<file path="src/rtl/pc_seq_pkg.sv">
// Shared types and reset contents for the fetch-stage PC sequencer.
package pc_seq_pkg;

  localparam int PC_W_DEF  = 10;
  localparam int PTR_W_DEF = 4;
  localparam int CNT_W_DEF = 16;

  typedef enum logic [1:0] {
    IDLE = 2'd0,
    RUN  = 2'd1,
    DONE = 2'd2
  } seq_state_t;

  // Reset pattern repeats every four entries; entry 0 of each group is a -16 backward hop.
  function automatic logic [PC_W_DEF-1:0] default_target(input int idx);
    logic [1:0] sel;
    logic [PC_W_DEF-1:0] val;
    sel = idx[1:0];
    case (sel)
      2'd0:    val = 10'h3F0;
      2'd1:    val = 10'h003;
      2'd2:    val = 10'h007;
      default: val = 10'h001;
    endcase
    return val;
  endfunction

endpackage

</file>
<file path="src/rtl/branch_target_table.sv">
// Writable branch-target table: async reset to default targets, one sync write, one comb read.
module branch_target_table
  import pc_seq_pkg::*;
#(
  parameter int PC_W  = PC_W_DEF,
  parameter int PTR_W = PTR_W_DEF
) (
  input  logic             clk,
  input  logic             rst_n,
  input  logic             we,
  input  logic [PTR_W-1:0] waddr,
  input  logic [PC_W-1:0]  wdata,
  input  logic [PTR_W-1:0] raddr,
  output logic [PC_W-1:0]  rdata
);

  localparam int DEPTH = 2 ** PTR_W;

  logic [PC_W-1:0] mem [DEPTH];

  always_ff @(posedge clk or negedge rst_n) begin
    if (!rst_n) begin
      for (int i = 0; i < DEPTH; i++) begin
        mem[i] <= PC_W'(default_target(i));
      end
    end else if (we) begin
      mem[waddr] <= wdata;
    end
  end

  // Same-cycle write and read of one entry returns the old value.
  assign rdata = mem[raddr];

endmodule

</file>
<file path="src/rtl/pc_sequencer.sv">
// Fetch-stage program counter: start/run/halt sequencing, table-driven branches, run-cycle count.
//
// state | meaning
// IDLE  | after reset, waiting for Start
// RUN   | fetching; PC advances, stalls or branches; counter runs
// DONE  | halted; PC and counter frozen until Start
module pc_sequencer
  import pc_seq_pkg::*;
#(
  parameter int              PC_W       = PC_W_DEF,
  parameter int              PTR_W      = PTR_W_DEF,
  parameter logic [PC_W-1:0] START_ADDR = '0,
  parameter int              CNT_W      = CNT_W_DEF
) (
  input  logic             Clk,
  input  logic             Reset_n,
  input  logic             Start,
  input  logic             Stall,
  input  logic             Halt,
  input  logic             BranchEn,
  input  logic             BranchTaken,
  input  logic             BranchRel,
  input  logic [PTR_W-1:0] BranchPtr,
  input  logic             CfgWe,
  input  logic [PTR_W-1:0] CfgAddr,
  input  logic [PC_W-1:0]  CfgData,
  output logic [PC_W-1:0]  PC,
  output logic             Running,
  output logic             Done,
  output logic [CNT_W-1:0] CycleCnt
);

  seq_state_t       state_q, state_d;
  logic [PC_W-1:0]  pc_q, pc_d;
  logic [CNT_W-1:0] cnt_q, cnt_d;
  logic [PC_W-1:0]  target;

  branch_target_table #(
    .PC_W  (PC_W),
    .PTR_W (PTR_W)
  ) u_tbl (
    .clk   (Clk),
    .rst_n (Reset_n),
    .we    (CfgWe),
    .waddr (CfgAddr),
    .wdata (CfgData),
    .raddr (BranchPtr),
    .rdata (target)
  );

  always_ff @(posedge Clk or negedge Reset_n) begin
    if (!Reset_n) begin
      state_q <= IDLE;
      pc_q    <= START_ADDR;
      cnt_q   <= '0;
    end else begin
      state_q <= state_d;
      pc_q    <= pc_d;
      cnt_q   <= cnt_d;
    end
  end

  always_comb begin
    state_d = state_q;
    pc_d    = pc_q;
    cnt_d   = cnt_q;
    case (state_q)
      IDLE, DONE: begin
        if (Start) begin
          state_d = RUN;
          pc_d    = START_ADDR;
          cnt_d   = '0;
        end
      end
      RUN: begin
        if (cnt_q != '1) cnt_d = cnt_q + CNT_W'(1);
        // Stall outranks Halt so a stalled halt is re-presented on the next cycle.
        if (Stall) begin
          pc_d = pc_q;
        end else if (Halt) begin
          state_d = DONE;
        end else if (BranchEn && BranchTaken) begin
          pc_d = BranchRel ? (pc_q + target) : target;
        end else begin
          pc_d = pc_q + PC_W'(1);
        end
      end
      default: begin
        state_d = IDLE;
        pc_d    = START_ADDR;
        cnt_d   = '0;
      end
    endcase
  end

  assign PC       = pc_q;
  assign CycleCnt = cnt_q;
  assign Running  = (state_q == RUN);
  assign Done     = (state_q == DONE);

endmodule

</file>
<file path="config.mk">
export PLATFORM = asap7
export DESIGN_NAME = pc_sequencer
export DESIGN_NICKNAME = d
export VERILOG_FILES = /design/src/rtl/pc_seq_pkg.sv /design/src/rtl/branch_target_table.sv /design/src/rtl/pc_sequencer.sv
export SDC_FILE = /design/constraint.sdc
export NUM_CORES = 1
export LEC_CHECK = 0
export ABC_AREA = 1
export BUFFER_PORTS_ARGS = -buffer_cell BUFx3_ASAP7_75t_R
export CAP_MARGIN = 10
export CORE_UTILIZATION = 25
export CORNER = BC
export CTS_BUF_LIST = BUFx4_ASAP7_75t_R BUFx8_ASAP7_75t_R BUFx16f_ASAP7_75t_R
export CTS_CLUSTER_SIZE = 14
export DETAILED_ROUTE_END_ITERATION = 8
export PLACE_DENSITY_LB_ADDON = 0.2
export SYNTH_ARGS = -nofsm -noshare
export SYNTH_HDL_FRONTEND = slang
export SYNTH_SLANG_ARGS = --single-unit
</file>
<file path="constraint.sdc">
# times in ps, capacitances in fF
create_clock -name Clk -period 300 [get_ports Clk]
set_input_delay 15 -clock Clk [delete_from_list [all_inputs] [get_ports Clk]]
set_output_delay 15 -clock Clk [all_outputs]
set_load 3 [all_outputs]
</file>
==> results of run 1 <==
-- path summary, 6_finish.rpt --
kind | end | slack (ps) | cells past startpoint
max | CycleCnt[2]$_DFFE_PN0P_ | 10 | 15
min | u_tbl.mem[150]$_DFFE_PN0P_ | 3 | 4
min reg2reg | CycleCnt[11]$_DFFE_PN0P_ | 40 | 1
max in group asynchronous | u_tbl.mem[52]$_DFFE_PN1P_ | 223 | 5
max reg2reg | CycleCnt[2]$_DFFE_PN0P_ | 10 | 15
min in group asynchronous | u_tbl.mem[146]$_DFFE_PN0P_ | 8 | 5
-- per-stage QoR --
step	power, mW	setup WS, ps
5_1_grt	3.349	0.8495
4_1_cts	3.242	2.718
3_3_place_gp	2.209	8.311
3_5_place_dp	2.211	6.137
6_report	3.229	10.32
2_1_floorplan	2.041	13.49
-- state kept, by name, indices dropped and copies added, names as in the netlist --
name       flops
CycleCnt      16
state_q        2
PC            10
u_tbl.mem    160
-- what timing repair did --
| action | CTS | global route |
|---|---|---|
| hold endpoints to repair | 157 | 29 |
| resized for setup | 0 | 0 |
| hold buffers | 47 | 7 |
| setup buffers | 0 | 3 |
| setup endpoints to repair | 0 | 5 |
-- logic make-up (layout without fill, tap and decap cells) --
kind of cell,after synthesis,count (layout),share of synthesized area
flops,188,188,0.4137
simple gates,403,403,0.2144
fa+ha+maj,1,1,0.001185
buf+inv,242,347,0.08158
xor+xnor,14,14,0.01303
compound gates,457,457,0.2759
other cells,1,188,0.0002539
-- final cells by class --
type                       instances  area share
timing repair buffer             155     0.06802
multi-input combinational        875      0.4309
sequential                       188      0.3533
clock buffer                      20     0.02819
inverter                         161     0.03571
clock inverter                    11    0.008312
tie                              188     0.04077
tap                              241     0.03484
-- power breakdown --
| group | internal [mW] | switching, mW | total (mW) |
|---|---|---|---|
| clock | 0.572 | 0.432 | 1.00 |
| sequential | 1.05 | 0.124 | 1.18 |
| combinational | 0.485 | 0.563 | 1.05 |
-- synthesized netlist by cell type (15+ instances only) --
library cell / n / area, um2
AOI21x1: 96 / 11.20
NAND2x1: 213 / 18.63
AND3x1: 17 / 1.487
OAI21x1: 67 / 7.815
DFFASRHQNx1: 188 / 71.27
AO21x1: 139 / 12.16
BUFx2: 55 / 4.010
OA21x2: 141 / 14.39
BUFx3: 15 / 1.312
NOR2x1: 120 / 10.50
AND2x2: 25 / 2.187
INVx1: 155 / 6.780
-- worst max-delay path, stage by stage, from the launching register on --
cell,delay (ps)
DFFASRHQNx1,48
NOR2x2,14
AND2x4,19
NAND2x2,10
NOR2x2,11
AND3x2,20
NAND2x2,12
NOR2x2,12
AND3x4,23
NAND2x2,12
NOR2x2,13
INVx3,9
OA21x2,22
BUFx6f,17
AO21x1,15
AND2x4,14
-- per-layer routing --
metal	share of wire	wire length, um
M7	0	0
M2	0.47	2092
M6	0	0
M3	0.46	2025
M5	0.011	47
M4	0.057	251
==> summary.md, run 1 <==
| Metric | Value |
|---|---|
| WL final | `4416 um` |
| # setup viols final | `0` |
| Launching point of the worst reg2reg path | `CycleCnt[0]$_DFFE_PN0P_` |
| Global-route wire length before repair | `6665 um` |
| DRT Pass-1 Iters | `4` |
| Max clock buf depth | `2` |
| Clk slew on worst S/H paths | `12 ps` |
| Worst-margin pin slew | `181.6 ps` |
| Busiest grt layer | `M2` |
| Element type at the critical path start | `flip-flop` |
| Setup TNS | `0 ps` |
| CTS Buf Count | `17` |
| Max_slew headroom | `0.4324` |
| Post-layout min period | `289.7 ps` |
| LEAKAGE | `99.79 nW` |
| Vias per cell | `6.668` |
| Asr flop ratio synth | `1.000` |
| Hold Path Class | `in -> reg` |
| DR vias | `12260` |
| CORE AREA | `678.8 um2` |
| Die height | `28.25 um` |
| IO Count | `55` |
| RSZ-0062 raised after global routing | `false` |
| Ys Warns | `1` |
| Cells after Synth | `1306` |
| # Max-Cap Violations | `0` |
| Commonest non-fill, non-tap cell in the layout | `NAND2x1` |
| Most frequent cells in the layout | `NAND2x1 (213), DFFASRHQNx1 (188), TIEHIx1 (188), INVx1 (155), OA21x2 (141)` |
| Synth-to-layout area growth | `17.09%` |
| DRT antenna net count | `0` |
| Fraction of layout cells with a size suffix above 1 | `0.2441` |
| Skew final | `14.84 ps` |
| 1st-iter DRT viols | `211` |
| Residual DRC | `0` |
| Final nets | `1614` |
| CP startpoint | `CycleCnt[0]$_DFFE_PN0P_` |
| M2 usage | `0.1801` |
| RePlAce Congestion | `0.5448` |
| Fmax | `3452 MHz` |
| Die ar. | `798.1 um2` |
| Critical Path Sink Type | `flip-flop` |
| CTS Sinks | `188` |
| Final Util | `0.2971` |
| Pwr dens | `16010 nW/um2` |
| Largest net degree at the start of global routing | `55` |
| Clk Latency, worst-skew pair | `70 ps` |
| Critical Path AT | `348 ps` |
| Final Slew Violations | `0` |
| Crit-path max FO | `6` |
| Hold_ws | `3.127 ps` |
| Dpl cells | `1751` |
| M3 Resource Use GR | `0.1266` |
| Cell variety after synth | `38` |
| Seq cells post-synth | `188` |
| H-tree Lvls | `4` |
| Ys flop type | `DFFASRHQNx1` |
| Reg area | `71.27 um2` |
| Status | `finished, final reports clean` |
| Post-DP HPWL | `2874 um` |
| Crit share post-route | `0.9656` |
| Starting Density | `0.2538` |
| VDD IR-drop max | `7.150 mV` |
| Data required, critical path | `358 ps` |
| Mapped Area | `172.3 um2` |
| Setup Crit Path Kind | `reg -> reg` |
| WL/cell | `2.401 um` |
| Min-delay src | `CfgData[0]` |
| Final Hold Viols | `0` |
| Mean post-synth cell area | `0.1319 um2` |
| Vias in the first global route | `11000` |
| Grt M4 use | `0.01735` |
| Sequential-to-total area share from yosys stat | `0.4137` |
| Final Instance Area | `201.7 um2` |
| Placed Area | `190.1 um2` |
| CTS root buf | `BUFx8` |
| CTS tree | `done` |
| Port bufs | `54` |
| Grt ovf | `0` |
| GRT Util Overall | `0.06849` |
| Finished Layout Cells | `1839` |
| Placement row count | `96` |
| ANT cells | `0` |
| Chip width | `28.25 um` |
| Footprint of the multi-input gates | `86.91 um2` |
| Fill count | `3308` |
Note: power is estimated with default switching activity, not from simulation.
==> inputs of run 2 (changes only) <==
--- a/config.mk
+++ b/config.mk
@@ -14,6 +14,7 @@
 export CTS_CLUSTER_SIZE = 14
 export DETAILED_ROUTE_END_ITERATION = 8
 export PLACE_DENSITY_LB_ADDON = 0.2
+export REMOVE_ABC_BUFFERS = 1
 export SYNTH_ARGS = -nofsm -noshare
 export SYNTH_HDL_FRONTEND = slang
 export SYNTH_SLANG_ARGS = --single-unit
==> run 2 against run 1 <==
Non-clock buffer count up 4. Global-route usage fell by 0.084 points. Clock power barely moved. Highest routed layer unchanged.
==> summary.md, run 2 (synthesized netlist as in run 1, its figures left out) <==
| Metric | Value |
|---|---|
| Clk Latency, worst-skew pair | `64 ps (-6 ps)` |
| Skew final | `5.258 ps (-9.584 ps)` |
| Final nets | `1618 (+0.25%)` |
| VDD IR-drop max | `7.092 mV (-0.82%)` |
| Grt ovf | `0 (unchanged)` |
| Max_slew headroom | `0.4346 (+0.002244)` |
| Register share of total power | `0.364 (about the same)` |
| Sw Ratio | `0.3413 (-0.005322)` |
| Fill count | `3273 (-1.1%)` |
| Most frequent cells in the layout | `NAND2x1 (213), DFFASRHQNx1 (188), TIEHIx1 (188), INVx1 (155), OA21x2 (141)` |
| Max FFs per register | `160 (unchanged)` |
| Max clock buf depth | `2 (unchanged)` |
| CTS tree | `done` |
| Combinational Power Share | `0.325 (about the same)` |
| IO Count | `55 (unchanged)` |
| Data required, critical path | `350 ps (-8 ps)` |
| Hold Path Class | `in -> reg` |
| Top reg by flops | `u_tbl.mem` |
| Vias in the first global route | `10850 (-1.3%)` |
| Chip width | `28.25 um (unchanged)` |
| Final Util | `0.2980 (+0.0008810)` |
| CORE AREA | `678.8 um2 (unchanged)` |
| Internal | `2.131 mW (+1.0%)` |
| # Max-Cap Violations | `0 (unchanged)` |
| Reg area | `71.27 um2 (unchanged)` |
| Vias per cell | `6.675 (+0.11%)` |
| Crit-path max FO | `6 (unchanged)` |
| Die height | `28.25 um (unchanged)` |
| Die ar. | `798.1 um2 (unchanged)` |
| Port bufs | `54 (unchanged)` |
| PostCTS Resize Cnt | `0 (unchanged)` |
| Fraction of layout cells with a size suffix above 1 | `0.2455 (+0.001417)` |
| Placed Area | `191.2 um2 (+0.57%)` |
| Dpl cells | `1760 (+0.51%)` |
| LEAKAGE | `100.6 nW (+0.84%)` |
| CTS Sinks | `188 (unchanged)` |
| Status | `finished, final reports clean` |
| RSZ-0062 raised after global routing | `false` |
| Clock Power Share | `0.311 (about the same)` |
| Critical Path AT | `337 ps (-10 ps)` |
| Residual DRC | `0 (unchanged)` |
| H-tree Lvls | `4 (unchanged)` |
| Global-route wire length before repair | `6547 um (-1.8%)` |
| Synth-to-layout area growth | `17.43%` |
| Final Slew Violations | `0 (unchanged)` |
| DRT antenna net count | `0 (unchanged)` |
| WL/cell | `2.362 um (-1.7%)` |
| Commonest non-fill, non-tap cell in the layout | `NAND2x1` |
| DRT Pass-1 Iters | `4 (unchanged)` |
| CTS Buf Count | `17 (unchanged)` |
| Setup TNS | `0 ps (unchanged)` |
| GRT Util Overall | `0.06765 (-0.0008410)` |
| Pwr dens | `15990 nW/um2 (-0.11%)` |
| Clk slew on worst S/H paths | `11 ps (about the same)` |
| Post-DP HPWL | `2829 um (-1.5%)` |
| Setup WS pre-CTS | `2.299 ps (-3.838 ps)` |
| 1st-iter DRT viols | `305 (+45%)` |
| Starting Density | `0.2538 (unchanged)` |
| Critical Path Sink Type | `flip-flop` |
| Post-layout min period | `286.9 ps (-2.834 ps)` |
| Finished Layout Cells | `1842 (+0.16%)` |
| Largest net degree at the start of global routing | `40 (-27%)` |
| Footprint of the multi-input gates | `86.91 um2 (unchanged)` |
| CTS root buf | `BUFx8` |
| WL final | `4350 um (-1.5%)` |
| NetSw | `1.104 mW (-1.4%)` |
| Fmax | `3486 MHz (+0.99%)` |
| Worst-margin pin slew | `180.9 ps (-0.7180 ps)` |
| Placement row count | `96 (unchanged)` |
| # setup viols final | `0 (unchanged)` |
| Element type at the critical path start | `flip-flop` |
| Final Hold Viols | `0 (unchanged)` |
| Final Instance Area | `202.3 um2 (+0.30%)` |
| DR vias | `12300 (+0.28%)` |
| Setup ws final | `13.15 ps (+2.834 ps)` |
| ANT cells | `0 (unchanged)` |
| Setup Crit Path Kind | `reg -> reg` |
| RePlAce Congestion | `0.5385 (-1.2%)` |
| Crit share post-route | `0.9562 (-0.009447)` |
## run 2: cell types whose count changed in the layout (fill, tap and decap cells not counted)
cell and delta:
INVx2 -1, BUFx24 +1, BUFx2 -6, CKINVDCx6p67 -2, CKINVDCx5p33 +1, BUFx8 +2
INVx5 -1, BUFx3 +9
## run 2: final timing paths
check	startpoint	to	slack (ps)	depth (start not counted)
setup / recovery	CycleCnt[0]$_DFFE_PN0P_	CycleCnt[2]$_DFFE_PN0P_	13	15
hold / removal	CfgData[4]	u_tbl.mem[84]$_DFFE_PN0P_	3	4
setup reg to reg	CycleCnt[0]$_DFFE_PN0P_	CycleCnt[2]$_DFFE_PN0P_	13	15
hold reg to reg	CycleCnt[11]$_DFFE_PN0P_	CycleCnt[11]$_DFFE_PN0P_	42	1
max in group asynchronous	Reset_n	u_tbl.mem[37]$_DFFE_PN1P_	221	5
min in group asynchronous	Reset_n	PC[1]$_DFFE_PN0P_	10	5
## run 2: repair_timing
item                                    CTS  global route
endpoints found under the setup margin    2             0
hold buffers                             48             0
setup buffers                             4             0
endpoints found under the hold margin   142             0
## run 2: power by group through the flow
stage	clock network [mW]	logic [mW]	registers, mW
detailed placement	0	1.02	1.20
global route	1.06	1.11	1.19
CTS	1.02	1.06	1.18
floorplan	0	0.803	1.19
finish	1.01	1.05	1.18
global placement	0	1.01	1.20
## run 2: cell type report
| type | instances | area share |
|---|---|---|
| repair buffers | 159 | 0.07171 |
| clock inverters | 8 | 0.005621 |
| well taps | 241 | 0.03474 |
| inverters | 161 | 0.03560 |
| clock buffers | 22 | 0.02984 |
| multi-input cells | 875 | 0.4296 |
| flip-flops and latches | 188 | 0.3523 |
| tie cells | 188 | 0.04065 |
## run 2: per-stage QoR
stage          total power [mW]  hold slack (ps)
2_1_floorplan             1.990           -10.79
3_3_place_gp              2.211            28.50
3_5_place_dp              2.213            26.94
4_1_cts                   3.261           0.4689
5_1_grt                   3.355            1.143
6_report                  3.235            2.578
## run 2: worst max-delay path: stages (launching register included)
cell	delay, ps
DFFASRHQNx1	48
NOR2x2	14
AND2x4	19
NAND2x2	11
NOR2x2	11
AND3x2	20
NAND2x2	12
NOR2x2	12
AND3x4	23
NAND2x2	12
NOR2x2	13
INVx3	9
OA21x2	21
BUFx6f	16
AO21x1	15
AND2x4	13
## run 2: metal layers
metal | part of all wire | wire, um | track usage
M4 | 0.051 | 224 | 0.01450
M5 | 0.014 | 59 | 0.01394
M6 | 0 | 0 | 0
M7 | 0 | 0 | 0
M2 | 0.47 | 2040 | 0.1756
M3 | 0.47 | 2026 | 0.1272
